This design was run with a modified .lib file in place of the original IHP SG13G2 PDK's. Gate delays, capacitances and power were changed (see the excerpt below), so these are not the results of the original IHP SG13G2. The PDK's .lef, .gds and wire RC files are unchanged.

### config.mk
export PLATFORM = ihp-sg13g2
export DESIGN_NAME = ula_seq
export DESIGN_NICKNAME = d
export VERILOG_FILES = /design/src/rtl/ula_pkg.sv /design/src/rtl/ula_mul_seq.sv /design/src/rtl/ula_seq.sv
export SDC_FILE = /design/constraint.sdc
export NUM_CORES = 1
export LEC_CHECK = 0
export BUFFER_PORTS_ARGS = -buffer_cell sg13g2_buf_2
export CORE_MARGIN = 30
export CORE_UTILIZATION = 35
export CTS_CLUSTER_SIZE = 6
export DETAILED_ROUTE_END_ITERATION = 12
export LIB_FILES = /design/modified/sg13g2_stdcell_typ_1p20V_25C.lib
export PLACE_DENSITY_LB_ADDON = 0.08
export SLEW_MARGIN = 10
export SYNTH_ARGS = -nofsm -noshare
export SYNTH_HDL_FRONTEND = slang
export SYNTH_SLANG_ARGS = --single-unit
export TNS_END_PERCENT = 30
### constraint.sdc
create_clock -name clk -period 4.2 [get_ports clk]
set_clock_uncertainty 0.2 [all_clocks]
set_input_delay 0.21 -clock clk [delete_from_list [all_inputs] [get_ports clk]]
set_output_delay 0.21 -clock clk [all_outputs]
set_load 0.01 [all_outputs]
### src/rtl/ula_pkg.sv
`default_nettype none
// ============================================================================
//  Module   : ula_pkg
//  Brief    : Opcode encodings, flag bit positions and FSM states for ula_seq
//  Revision : 1.0
// ============================================================================
package ula_pkg;

  localparam logic [2:0] OP_ADD = 3'b000;
  localparam logic [2:0] OP_SUB = 3'b001;
  localparam logic [2:0] OP_AND = 3'b010;
  localparam logic [2:0] OP_OR  = 3'b011;
  localparam logic [2:0] OP_XOR = 3'b100;
  localparam logic [2:0] OP_NOT = 3'b101;
  localparam logic [2:0] OP_MUL = 3'b110;
  localparam logic [2:0] OP_CMP = 3'b111;

  localparam int FLG_N = 3;
  localparam int FLG_Z = 2;
  localparam int FLG_C = 1;
  localparam int FLG_V = 0;

  typedef enum logic [0:0] {
    ST_IDLE = 1'b0,
    ST_MUL  = 1'b1
  } state_t;

endpackage
`default_nettype wire

### src/rtl/ula_mul_seq.sv
`default_nettype none
// ============================================================================
//  Module   : ula_mul_seq
//  Brief    : Shift-add multiplier, one partial product per clock, 2*WIDTH product
//  Revision : 1.0
// ============================================================================
module ula_mul_seq #(
  parameter int WIDTH = 8
) (
  input  logic               clk,
  input  logic               rst_n,
  input  logic               start,
  input  logic [WIDTH-1:0]   a,
  input  logic [WIDTH-1:0]   b,
  output logic               busy,
  output logic               done,
  output logic [2*WIDTH-1:0] product
);

  localparam int CW = $clog2(WIDTH + 1);

  logic [2*WIDTH-1:0] r_acc;
  logic [2*WIDTH-1:0] r_mcand;
  logic [WIDTH-1:0]   r_mplier;
  logic [CW-1:0]      r_cnt;
  logic               r_busy;

  logic [2*WIDTH-1:0] w_addend;
  logic [2*WIDTH-1:0] w_acc_nxt;

  assign w_addend  = r_mplier[0] ? r_mcand : '0;
  assign w_acc_nxt = r_acc + w_addend;

  // done flags the edge on which the final step lands; product is the
  // post-step accumulator so the caller can register it on that same edge.
  assign busy    = r_busy;
  assign done    = r_busy && (r_cnt == CW'(1));
  assign product = w_acc_nxt;

  always_ff @(posedge clk or negedge rst_n) begin
    if (!rst_n) begin
      r_acc    <= '0;
      r_mcand  <= '0;
      r_mplier <= '0;
      r_cnt    <= '0;
      r_busy   <= 1'b0;
    end else if (start && !r_busy) begin
      r_acc    <= '0;
      r_mcand  <= {{WIDTH{1'b0}}, a};
      r_mplier <= b;
      r_cnt    <= CW'(WIDTH);
      r_busy   <= 1'b1;
    end else if (r_busy) begin
      r_acc    <= w_acc_nxt;
      r_mcand  <= r_mcand << 1;
      r_mplier <= r_mplier >> 1;
      r_cnt    <= r_cnt - CW'(1);
      if (done) begin
        r_busy <= 1'b0;
      end
    end
  end

endmodule
`default_nettype wire

### src/rtl/ula_seq.sv
`default_nettype none
// ============================================================================
//  Module   : ula_seq
//  Brief    : Registered SAP-1 ALU with N/Z/C/V flags, start/busy/done and
//             multi-cycle multiply; result gated onto the W-bus by eu
//  Revision : 1.0
// ============================================================================
module ula_seq
  import ula_pkg::*;
#(
  parameter int WIDTH = 8
) (
  input  logic             clk,
  input  logic             rst_n,
  input  logic             start,
  input  logic [2:0]       op,
  input  logic [WIDTH-1:0] a,
  input  logic [WIDTH-1:0] b,
  input  logic             eu,
  output logic             busy,
  output logic             done,
  output logic [WIDTH-1:0] result,
  output logic [3:0]       flags,
  output logic [WIDTH-1:0] bus_out
);

  state_t r_state;
  state_t w_state_nxt;

  logic [WIDTH-1:0]   r_result;
  logic [3:0]         r_flags;
  logic               r_done;

  logic               w_accept;
  logic               w_mul_start;
  logic               w_mul_busy;
  logic               w_mul_done;
  logic [2*WIDTH-1:0] w_prod;

  logic [WIDTH:0]     w_sum;
  logic [WIDTH:0]     w_diff;
  logic               w_upd;
  logic               w_wr_res;
  logic [WIDTH-1:0]   w_val;
  logic               w_c;
  logic               w_v;
  logic [3:0]         w_flg;

  assign w_accept    = start && (r_state == ST_IDLE);
  assign w_mul_start = w_accept && (op == OP_MUL);

  ula_mul_seq #(
    .WIDTH (WIDTH)
  ) u_mul (
    .clk     (clk),
    .rst_n   (rst_n),
    .start   (w_mul_start),
    .a       (a),
    .b       (b),
    .busy    (w_mul_busy),
    .done    (w_mul_done),
    .product (w_prod)
  );

  always_ff @(posedge clk or negedge rst_n) begin
    if (!rst_n) begin
      r_state <= ST_IDLE;
    end else begin
      r_state <= w_state_nxt;
    end
  end

  always_comb begin
    w_state_nxt = r_state;
    case (r_state)
      ST_IDLE: if (w_mul_start) w_state_nxt = ST_MUL;
      ST_MUL:  if (w_mul_done)  w_state_nxt = ST_IDLE;
      default: w_state_nxt = ST_IDLE;
    endcase
  end

  assign w_sum  = {1'b0, a} + {1'b0, b};
  assign w_diff = {1'b0, a} - {1'b0, b};

  always_comb begin
    w_upd    = 1'b0;
    w_wr_res = 1'b0;
    w_val    = r_result;
    w_c      = 1'b0;
    w_v      = 1'b0;
    if (w_accept && (op != OP_MUL)) begin
      w_upd    = 1'b1;
      w_wr_res = 1'b1;
      case (op)
        OP_ADD: begin
          w_val = w_sum[WIDTH-1:0];
          w_c   = w_sum[WIDTH];
          w_v   = (a[WIDTH-1] == b[WIDTH-1]) && (w_sum[WIDTH-1] != a[WIDTH-1]);
        end
        OP_SUB, OP_CMP: begin
          // CMP shares the subtractor but leaves the result register alone
          w_wr_res = (op == OP_SUB);
          w_val    = w_diff[WIDTH-1:0];
          w_c      = ~w_diff[WIDTH];
          w_v      = (a[WIDTH-1] != b[WIDTH-1]) && (w_diff[WIDTH-1] != a[WIDTH-1]);
        end
        OP_AND:  w_val = a & b;
        OP_OR:   w_val = a | b;
        OP_XOR:  w_val = a ^ b;
        OP_NOT:  w_val = ~a;
        default: w_val = r_result;
      endcase
    end else if (w_mul_done) begin
      w_upd    = 1'b1;
      w_wr_res = 1'b1;
      w_val    = w_prod[WIDTH-1:0];
      w_c      = |w_prod[2*WIDTH-1:WIDTH];
      w_v      = |w_prod[2*WIDTH-1:WIDTH];
    end
  end

  always_comb begin
    w_flg        = 4'b0000;
    w_flg[FLG_N] = w_val[WIDTH-1];
    w_flg[FLG_Z] = (w_val == '0);
    w_flg[FLG_C] = w_c;
    w_flg[FLG_V] = w_v;
  end

  always_ff @(posedge clk or negedge rst_n) begin
    if (!rst_n) begin
      r_result <= '0;
      r_flags  <= '0;
      r_done   <= 1'b0;
    end else begin
      r_done <= w_upd;
      if (w_upd) begin
        r_flags <= w_flg;
        if (w_wr_res) begin
          r_result <= w_val;
        end
      end
    end
  end

  assign busy    = w_mul_busy;
  assign done    = r_done;
  assign result  = r_result;
  assign flags   = r_flags;
  assign bus_out = eu ? r_result : '0;

endmodule
`default_nettype wire

### ihp-sg13g2_excerpts/config.mk
# From ihp-sg13g2/config.mk (excerpt)
# The design's config.mk overrides what is set with ?=.
export DONT_USE_CELLS += \
sg13g2_lgcp_1 \
sg13g2_sighold \
sg13g2_slgcp_1 \
sg13g2_dfrbp_2
export MIN_ROUTING_LAYER    ?= Metal2
export MAX_ROUTING_LAYER    ?= Metal5
### ihp-sg13g2_excerpts/tech.lef
# From ihp-sg13g2/lef/sg13g2_tech.lef (excerpt)
LAYER Metal2
  TYPE ROUTING ;
  DIRECTION VERTICAL ;
  PITCH 0.48 ;
  WIDTH 0.20 ;
END Metal2
LAYER Metal3
  TYPE ROUTING ;
  DIRECTION HORIZONTAL ;
  PITCH 0.42 ;
  WIDTH 0.20 ;
END Metal3
LAYER Metal4
  TYPE ROUTING ;
  DIRECTION VERTICAL ;
  PITCH 0.48 ;
  WIDTH 0.20 ;
END Metal4
LAYER Metal5
  TYPE ROUTING ;
  DIRECTION HORIZONTAL ;
  PITCH 0.42 ;
  WIDTH 0.20 ;
END Metal5
# From ihp-sg13g2/lef/sg13g2_stdcell.lef (excerpt)
SITE CoreSite
  CLASS CORE ;
  SIZE 0.48 BY 3.78 ;
END CoreSite
### ihp-sg13g2_excerpts/setRC.tcl
# From ihp-sg13g2/setRC.tcl (excerpt)
# Resistance in kohm and capacitance in pF, per um of wire. Final timing uses extracted values instead.
set_layer_rc -layer Metal2 -resistance 2.53519E-03 -capacitance 1.69121E-04
set_layer_rc -layer Metal3 -resistance 1.54329E-03 -capacitance 1.82832E-04
set_layer_rc -layer Metal4 -resistance 6.31424E-04 -capacitance 1.66454E-04
set_layer_rc -layer Metal5 -resistance 6.84051E-04 -capacitance 8.57431E-05
set_wire_rc -signal -resistance 2.07259E-03 -capacitance 1.73072E-04
set_wire_rc -clock -resistance 2.48603E-03 -capacitance 1.44812E-04
### ihp-sg13g2_excerpts/modified/cells.lib
/* modified .lib: these are not the original PDK's values */
/* An excerpt, not the whole library; the values are the modified ones that the flow read. Cells:
   for some kinds of gate, the type with the most instances after synthesis. It also covers part of
   the worst setup path after layout. Some of that path's arcs have their delay table, with only the
   index points near the path's slews and loads. Where several tables fit an arc's edges, the
   slowest sets its delay; tables that set no delay on this path are left out. The other tables are
   samples, cut to their first index points. Other cells, attributes and tables are omitted. */
/* /design/modified/sg13g2_stdcell_typ_1p20V_25C.lib (modified) */
library (sg13g2_stdcell_typ_1p20V_25C) {
  delay_model : table_lookup;
  capacitive_load_unit (1,pf);
  leakage_power_unit : "1pW";
  time_unit : "1ns";
  voltage_unit : "1V";
  input_threshold_pct_fall : 50;
  input_threshold_pct_rise : 50;
  nom_voltage : 1.2;
  output_threshold_pct_fall : 50;
  output_threshold_pct_rise : 50;
  slew_lower_threshold_pct_fall : 20;
  slew_lower_threshold_pct_rise : 20;
  slew_upper_threshold_pct_fall : 80;
  slew_upper_threshold_pct_rise : 80;
  power_lut_template (POWER_7x7ds1) {
    variable_1 : input_transition_time;
    variable_2 : total_output_net_capacitance;
  }
  lu_table_template (TIMING_DELAY_7x7ds1) {
    variable_1 : input_net_transition;
    variable_2 : total_output_net_capacitance;
  }
  power_lut_template (passive_POWER_7x1ds1) {
    variable_1 : input_transition_time;
  }
  cell (sg13g2_a21oi_1) {
    area : 9.072;
    cell_leakage_power : 191.177;
    pin (Y) {
      direction : "output";
      function : "!((A1*A2)+B1)";
    }
    pin (A1) {
      direction : "input";
      capacitance : 0.00271253;
    }
    pin (A2) {
      direction : "input";
      capacitance : 0.00274454;
    }
    pin (B1) {
      direction : "input";
      capacitance : 0.00259046;
    }
  }
  cell (sg13g2_a221oi_1) {
    area : 14.5152;
    pin (Y) {
      direction : "output";
      function : "!((A1*A2)+(B1*B2)+C1)";
      timing () {
        related_pin : "B2";
        timing_sense : negative_unate;
        timing_type : combinational;
        when : "(A1 * !A2 * B1 * !C1)";
        cell_fall (TIMING_DELAY_7x7ds1) {
          index_1 ("0.0186, 0.0966");
          index_2 ("0.001, 0.0234, 0.039");
          values ( \
            "0.0324264, 0.093962, 0.135818", \
            "0.0520044, 0.118378, 0.160561" \
          );
        }
      }
    }
    pin (A1) {
      direction : "input";
      capacitance : 0.0026699;
    }
    pin (A2) {
      direction : "input";
      capacitance : 0.00270222;
    }
    pin (B1) {
      direction : "input";
      capacitance : 0.00263208;
    }
    pin (B2) {
      direction : "input";
      capacitance : 0.00271853;
    }
    pin (C1) {
      direction : "input";
      capacitance : 0.00257031;
    }
  }
  cell (sg13g2_and2_1) {
    area : 9.072;
    cell_leakage_power : 327.512;
    pin (X) {
      direction : "output";
      function : "(A*B)";
    }
    pin (A) {
      direction : "input";
      capacitance : 0.00213575;
    }
    pin (B) {
      direction : "input";
      capacitance : 0.00213034;
    }
  }
  cell (sg13g2_and4_1) {
    area : 14.5152;
    pin (X) {
      direction : "output";
      function : "(A*B*C*D)";
      timing () {
        related_pin : "D";
        timing_sense : positive_unate;
        timing_type : combinational;
        cell_rise (TIMING_DELAY_7x7ds1) {
          index_1 ("0.0186, 0.0966, 0.174");
          index_2 ("0.001, 0.0234");
          values ( \
            "0.146652, 0.233641", \
            "0.176, 0.26339", \
            "0.197554, 0.286043" \
          );
        }
      }
    }
    pin (A) {
      direction : "input";
      capacitance : 0.00199061;
    }
    pin (B) {
      direction : "input";
      capacitance : 0.00209646;
    }
    pin (C) {
      direction : "input";
      capacitance : 0.0020926;
    }
    pin (D) {
      direction : "input";
      capacitance : 0.00209929;
    }
  }
  cell (sg13g2_buf_1) {
    area : 7.2576;
    cell_leakage_power : 229.459;
    pin (X) {
      direction : "output";
      function : "A";
      timing () {
        related_pin : "A";
        timing_sense : positive_unate;
        timing_type : combinational;
        cell_rise (TIMING_DELAY_7x7ds1) {
          index_1 ("0.0186, 0.0966, 0.174");
          index_2 ("0.0234, 0.039, 0.0648");
          values ( \
            "0.0980178, 0.135057, 0.196196", \
            "0.126844, 0.163944, 0.224986", \
            "0.145162, 0.182192, 0.243337" \
          );
        }
      }
    }
    pin (A) {
      direction : "input";
      capacitance : 0.00165227;
    }
  }
  cell (sg13g2_dfrbpq_1) {
    area : 48.9888;
    cell_leakage_power : 1082.29;
    pin (Q) {
      direction : "output";
      function : "IQ";
      timing () {
        related_pin : "CLK";
        timing_sense : non_unate;
        timing_type : rising_edge;
        cell_rise (TIMING_DELAY_7x7ds1) {
          index_1 ("0.0186, 0.0966");
          index_2 ("0.0234, 0.039");
          values ( \
            "0.206047, 0.246331", \
            "0.241523, 0.281915" \
          );
        }
      }
    }
    pin (CLK) {
      direction : "input";
      capacitance : 0.0026035;
      internal_power () {
        rise_power (passive_POWER_7x1ds1) {
          index_1 ("0.0186, 0.0966, 0.174");
          values ( \
            "0.00784323, 0.00756895, 0.0075877" \
          );
        }
      }
    }
    pin (D) {
      direction : "input";
      capacitance : 0.00133444;
    }
    pin (RESET_B) {
      direction : "input";
      capacitance : 0.00478146;
    }
    ff (IQ,IQN) {
      clear : "RESET_B'";
      clocked_on : "CLK";
      next_state : "D";
    }
  }
  cell (sg13g2_inv_1) {
    area : 5.4432;
    cell_leakage_power : 92.6147;
    pin (Y) {
      direction : "output";
      function : "!(A)";
      timing () {
        related_pin : "A";
        timing_sense : negative_unate;
        timing_type : combinational;
        cell_rise (TIMING_DELAY_7x7ds1) {
          index_1 ("0.0186, 0.0966");
          index_2 ("0.001, 0.0234, 0.039");
          values ( \
            "0.0127501, 0.0526361, 0.0794449", \
            "0.0246967, 0.078975, 0.106852" \
          );
        }
      }
    }
    pin (A) {
      direction : "input";
      capacitance : 0.00194987;
    }
  }
  cell (sg13g2_mux2_1) {
    area : 18.144;
    cell_leakage_power : 396.606;
    pin (X) {
      direction : "output";
      function : "(!S*A0)+(S*A1)";
      timing () {
        related_pin : "A0";
        timing_sense : positive_unate;
        timing_type : combinational;
        cell_rise (TIMING_DELAY_7x7ds1) {
          index_1 ("0.0186, 0.0966");
          index_2 ("0.001, 0.0234, 0.039");
          values ( \
            "0.0660981, 0.125182, 0.16232", \
            "0.0958103, 0.155173, 0.192392" \
          );
        }
      }
    }
    pin (A0) {
      direction : "input";
      capacitance : 0.00214102;
    }
    pin (A1) {
      direction : "input";
      capacitance : 0.00222115;
    }
    pin (S) {
      direction : "input";
      capacitance : 0.00388874;
    }
  }
  cell (sg13g2_nand2_1) {
    area : 7.2576;
    cell_leakage_power : 116.994;
    pin (Y) {
      direction : "output";
      function : "!(A*B)";
      timing () {
        related_pin : "A";
        timing_sense : negative_unate;
        timing_type : combinational;
        cell_rise (TIMING_DELAY_7x7ds1) {
          index_1 ("0.0186, 0.0966");
          index_2 ("0.001, 0.0234, 0.039");
          values ( \
            "0.0145395, 0.0555906, 0.0832614", \
            "0.0279716, 0.0828883, 0.111546" \
          );
        }
      }
      internal_power () {
        related_pin : "B";
        rise_power (POWER_7x7ds1) {
          index_1 ("0.0186, 0.0966");
          index_2 ("0.001, 0.0234, 0.039");
          values ( \
            "0.00210997, 0.00226955, 0.00224286", \
            "0.00194495, 0.00212231, 0.00212793" \
          );
        }
      }
    }
    pin (A) {
      direction : "input";
      capacitance : 0.00274163;
    }
    pin (B) {
      direction : "input";
      capacitance : 0.00282921;
    }
  }
  cell (sg13g2_nor2_1) {
    area : 7.2576;
    cell_leakage_power : 111.117;
    pin (Y) {
      direction : "output";
      function : "!(A+B)";
    }
    pin (A) {
      direction : "input";
      capacitance : 0.00279743;
    }
    pin (B) {
      direction : "input";
      capacitance : 0.00268554;
    }
  }
  cell (sg13g2_nor3_2) {
    area : 16.3296;
    pin (Y) {
      direction : "output";
      function : "!(A+B+C)";
      timing () {
        related_pin : "C";
        timing_sense : negative_unate;
        timing_type : combinational;
        cell_fall (TIMING_DELAY_7x7ds1) {
          index_1 ("0.0186, 0.0966");
          index_2 ("0.001, 0.0468");
          values ( \
            "0.0236691, 0.0810419", \
            "0.0468617, 0.131178" \
          );
        }
      }
    }
    pin (A) {
      direction : "input";
      capacitance : 0.00529891;
    }
    pin (B) {
      direction : "input";
      capacitance : 0.00529166;
    }
    pin (C) {
      direction : "input";
      capacitance : 0.0051261;
    }
  }
  cell (sg13g2_o21ai_1) {
    area : 9.072;
    cell_leakage_power : 243.149;
    pin (Y) {
      direction : "output";
      function : "!((A1+A2)*B1)";
      timing () {
        related_pin : "A1";
        timing_sense : negative_unate;
        timing_type : combinational;
        cell_rise (TIMING_DELAY_7x7ds1) {
          index_1 ("0.0186, 0.0966, 0.174");
          index_2 ("0.001, 0.0234, 0.039");
          values ( \
            "0.0681783, 0.2281, 0.337604", \
            "0.0972553, 0.261153, 0.370945", \
            "0.116162, 0.28944, 0.399635" \
          );
        }
      }
      internal_power () {
        related_pin : "B1";
        rise_power (POWER_7x7ds1) {
          index_1 ("0.0186, 0.0966");
          index_2 ("0.001, 0.0234, 0.039");
          values ( \
            "0.00146722, 0.00191215, 0.00190555", \
            "0.00133435, 0.00170767, 0.00174143" \
          );
        }
      }
    }
    pin (A1) {
      direction : "input";
      capacitance : 0.00249495;
    }
    pin (A2) {
      direction : "input";
      capacitance : 0.00247204;
    }
    pin (B1) {
      direction : "input";
      capacitance : 0.00237513;
    }
  }
  cell (sg13g2_or2_1) {
    area : 9.072;
    cell_leakage_power : 162.002;
    pin (X) {
      direction : "output";
      function : "(A+B)";
      timing () {
        related_pin : "A";
        timing_sense : positive_unate;
        timing_type : combinational;
        cell_rise (TIMING_DELAY_7x7ds1) {
          index_1 ("0.0186, 0.0966");
          index_2 ("0.001, 0.0234");
          values ( \
            "0.049039, 0.106437", \
            "0.0813714, 0.139224" \
          );
        }
      }
    }
    pin (A) {
      direction : "input";
      capacitance : 0.00175281;
    }
    pin (B) {
      direction : "input";
      capacitance : 0.00163096;
    }
  }
  cell (sg13g2_xnor2_1) {
    area : 14.5152;
    cell_leakage_power : 389.534;
    pin (Y) {
      direction : "output";
      function : "!(A^B)";
      timing () {
        related_pin : "A";
        timing_sense : positive_unate;
        timing_type : combinational;
        when : "B";
        cell_fall (TIMING_DELAY_7x7ds1) {
          index_1 ("0.0186, 0.0966, 0.174");
          index_2 ("0.001, 0.0234");
          values ( \
            "0.0498351, 0.117565", \
            "0.0747138, 0.142586", \
            "0.0911218, 0.159328" \
          );
        }
      }
    }
    pin (A) {
      direction : "input";
      capacitance : 0.00444121;
    }
    pin (B) {
      direction : "input";
      capacitance : 0.00401976;
    }
  }
}
(results with the modified .lib)
# Use of the excerpt's cells after synthesis
[synth_cells_by_type]
columns = ["cell", "n", "area_um2"]
rows = [
  ["o21ai_1", 103, 934.4],
  ["nand2_1", 99, 718.5],
  ["a21oi_1", 66, 598.8],
  ["nor2_1", 61, 442.7],
  ["dfrbpq_1", 59, 2890.3],
  ["buf_1", 51, 370.1],
  ["and2_1", 32, 290.3],
  ["xnor2_1", 26, 377.4],
  ["inv_1", 26, 141.5],
  ["a221oi_1", 18, 261.3],
  ["mux2_1", 16, 290.3],
  ["or2_1", 12, 108.9],
  ["nor3_2", 6, 98.0],
  ["and4_1", 3, 43.5],
  ["types not in the excerpt (24)", 229, 2786.3],
  ["total", 807, 10352.3],
]

# Cell delays on the worst setup path of the routed design
# Extracted parasitics: loads include the wires, and delays are computed at the effective capacitance, not at the whole load.
[layout_launch]
path_kind = "register to register"
launch_clk_at_ns = 0.2043
[layout_arcs]
columns = ["cell", "pins", "edges", "input_wire_delay_ns", "in_slew_ns", "fanout", "load_pF", "cell_delay_ns"]
rows = [
  ["dfrbpq_1", "CLK to Q", "rise to rise", 0.0000, 0.0197, 7, 0.0252, 0.2110],
  ["buf_1", "A to X", "rise to rise", 0.0001, 0.1004, 6, 0.0259, 0.1334],
  ["buf_1", "A to X", "rise to rise", 0.0006, 0.0952, 8, 0.0305, 0.1429],
  ["nor2b_2", "B_N to Y", "rise to rise", 0.0001, 0.1106, 3, 0.0120, 0.1660],
  ["and4_1", "D to X", "rise to rise", 0.0001, 0.0848, 1, 0.0061, 0.1914],
  ["nor3_2", "C to Y", "rise to fall", 0.0001, 0.0523, 4, 0.0206, 0.0631],
  ["nor3_2", "B to Y", "fall to rise", 0.0003, 0.0772, 1, 0.0046, 0.1074],
  ["a221oi_1", "B2 to Y", "rise to fall", 0.0000, 0.0755, 3, 0.0127, 0.0805],
  ["nor2_1", "A to Y", "fall to rise", 0.0001, 0.0794, 1, 0.0092, 0.1190],
  ["nor3_2", "B to Y", "rise to fall", 0.0001, 0.1023, 1, 0.0080, 0.0707],
  ["xnor2_1", "A to Y", "fall to fall", 0.0001, 0.0436, 2, 0.0122, 0.0916],
  ["nor4_2", "A to Y", "fall to rise", 0.0002, 0.0646, 2, 0.0209, 0.2651],
  ["nor2_1", "A to Y", "rise to fall", 0.0007, 0.2467, 1, 0.0017, 0.0855],
]
[layout_path_end]
arrival_ns = 1.9345
required_time_ns = 4.0925
setup_slack_ns = 2.1580

(results with the modified .lib)
==> reports/results.ini <==
[status]
status=finished, violations left
violations=fanout limit

[sta]
setup-violations-final=0
worst_pin_slew_ps=457
holdWs_ps=46.8
finalCritPeriodShare=0.486
period_minus_slack_ps=2040
max_freq_mhz=490
rsz0062_at_grt=false
setup_ws_ps=2160
tns_ps=0
slew_violations=0
drv_fanout=1
finalHoldViolCount=0
relSlewSlack=0.818

[clock_network]
htree_levels=4
clkSinkCount=59
clockRootBuffer=buf_8
cts-buffers-inserted=17
cts_tree=done
clock_path_buffers=2
clk_latency_ps=210
postCtsSetupBuffers=0
path_clk_slew_ps=20

[routing]
drt_iter0_drc=312
drt_pass1_iterations=4
drt-total-wl_um=24600
viasPerCell=6.85
wl_per_cell_um=29.0
drc_errors=0
postRouteAntennaNets=0
vias=5791

[global_route]
grtUsagemetal3=0.0889
grt_max_degree=17
top_usage_layer=Metal2
grt_usage=0.0605
use_metal4=0.000722
antenna_found_initial=0
grt_pass1_wl_um=38300
use_metal2=0.160
grt_pass1_vias=5569
grt-ovfl-total=0

[flow_run]
drv_cap=0

[logic_synthesis]
yosysMostFrequentCell=o21ai_1
netlist_area_um2=10400
yosysUniqueCellTypes=38
ys_warn_count=1
synth_cells=807
synth.largest_area_cell=dfrbpq_1
syn_avg_cell_area_um2=12.8
synth_top_cell_area_share=0.279
synth_nets=830
synthTopCellsByCount=o21ai_1 (103), nand2_1 (99), a21oi_1 (66)
synth_area_leaders=dfrbpq_1 (28%), o21ai_1 (9.0%), nand2_1 (6.9%), a21oi_1 (5.8%), nor2_1 (4.3%)
synth-seq-cells=59
synth_flop_cell=dfrbpq_1
ys_seq_area_frac=0.279

[placement]
place_congestion=0.494
hpwl_um=19900
dp_slack_ps=2080
portBuffers=44

[min_path]
hp-class=register to register

[die]
ios=45
core_area_um2=29100
nWellTaps=0
start_util=0.355
die_w_um=232
die_h_um=232
dieArea_um2=53800
row_count=45

[cells_and_area]
fillers=1944
syn_to_final_growth_pct=5.59
layout.nets=866
insertedDiodeCount=0
drive_above_1_share=0.103
fin_util=0.375

[power]
ir_drop_v=0.00353
power_density_nw_per_um2=243
p_total_mw=2.65
leakage_nw=1540

[critical_path]
crit_top_cell=nor3_2
crit_required_ps=4090
cp-end-kind=register
path_cells=buf_1, buf_1, nor2b_2, and4_1, nor3_2, nor3_2, a221oi_1, nor2_1, nor3_2, xnor2_1, nor4_2, nor2_1
critical-path-max-stage-delay_ps=270
crit_fanout=8
cp-start-kind=register
critPathKind=register to register
slowest_stage=nor4_2
crit_arrival_ps=1930

through the flow:
step / instances / area [µm²]
2_1_floorplan: 807 / 10400
3_3_place_gp: 823 / 10100
3_5_place_dp: 823 / 10100
4_1_cts: 846 / 10900
5_1_grt: 846 / 10900
6_report: 846 / 10900
timing repair:
action                                 4_1_cts  5_1_grt
endpoints found under the hold margin        4        0
hold buffers                                 1        0
resized for setup                            0        0
cell families (layout without fill, tap and decap cells):
group,Yosys count,after routing,synth area share
AND/OR/NAND/NOR,343,343,0.294
AO/OA/AOI/OAI,229,229,0.222
buffers and inverters,124,163,0.126
flip-flops,59,59,0.279
XOR/XNOR,36,36,0.0505
multiplexers,16,16,0.0280
path summary, 6_finish.rpt:
kind	start	end	slack, ps	cells after the start
setup / recovery	u_mul.r_mplier[0]$_DFFE_PN0P_	flags[0]$_DFFE_PN0P_	2160	12
hold / removal	u_mul.r_mplier[7]$_DFFE_PN0P_	u_mul.r_mplier[7]$_DFFE_PN0P_	50	2
setup reg to reg	u_mul.r_mplier[0]$_DFFE_PN0P_	flags[0]$_DFFE_PN0P_	2160	12
hold reg to reg	u_mul.r_mplier[7]$_DFFE_PN0P_	u_mul.r_mplier[7]$_DFFE_PN0P_	50	2
max in group asynchronous	rst_n	flags[2]$_DFFE_PN0P_	2560	7
min in group asynchronous	rst_n	u_mul.r_mplier[4]$_DFFE_PN0P_	280	2
layout make-up:
cell class | count | area [µm²] | area share
Inverter | 28 | 156 | 0.0143
Multi-Input combinational cell | 624 | 6150 | 0.563
Clock buffer | 22 | 822 | 0.0752
Sequential cell | 59 | 2890 | 0.264
Timing Repair Buffer | 113 | 909 | 0.0832
flip-flops by register name (all words and copies together), names as in the netlist:
register,flops
flags,4
u_mul.r_mplier,8
done,1
result,8
u_mul.r_mcand,16
r_state,1
u_mul.busy,1
u_mul.r_cnt,4
u_mul.r_acc,16
routing by layer:
| layer | wire [µm] | vias up |
|---|---|---|
| Metal1 | - | 2890 |
| Metal2 | 13100 | 2680 |
| Metal3 | 10200 | 219 |
| Metal4 | 1190 | 2 |
| Metal5 | 14 | - |
critical path: cells and delay by family (launching register included):
family	cells	cell delay (ps)
and+or+nand+nor	8	1080
xor gates and xnor gates	1	90
DFF	1	210
AOI/OAI and AO/OA	1	80
buffers and inverters	2	270
report_power, final:
| part | switching [mW] | total [mW] | internal [mW] |
|---|---|---|---|
| combinational | 0.544 | 0.939 | 0.395 |
| clock | 0.192 | 0.800 | 0.606 |
| sequential | 0.148 | 0.912 | 0.764 |
cells in the final DEF (no fill, tap or decap), types with 24 or more instances in the layout:
cell / Yosys / layout
xnor2_1: 26 / 26
buf_1: 51 / 68
nor2_1: 61 / 61
a21oi_1: 66 / 66
dfrbpq_1: 59 / 59
buf_2: 12 / 44
and2_1: 32 / 32
nand2_1: 99 / 99
inv_1: 26 / 26
nand3_1: 31 / 31
nor3_1: 24 / 24
o21ai_1: 103 / 103
(Power assumes the default switching activity.)
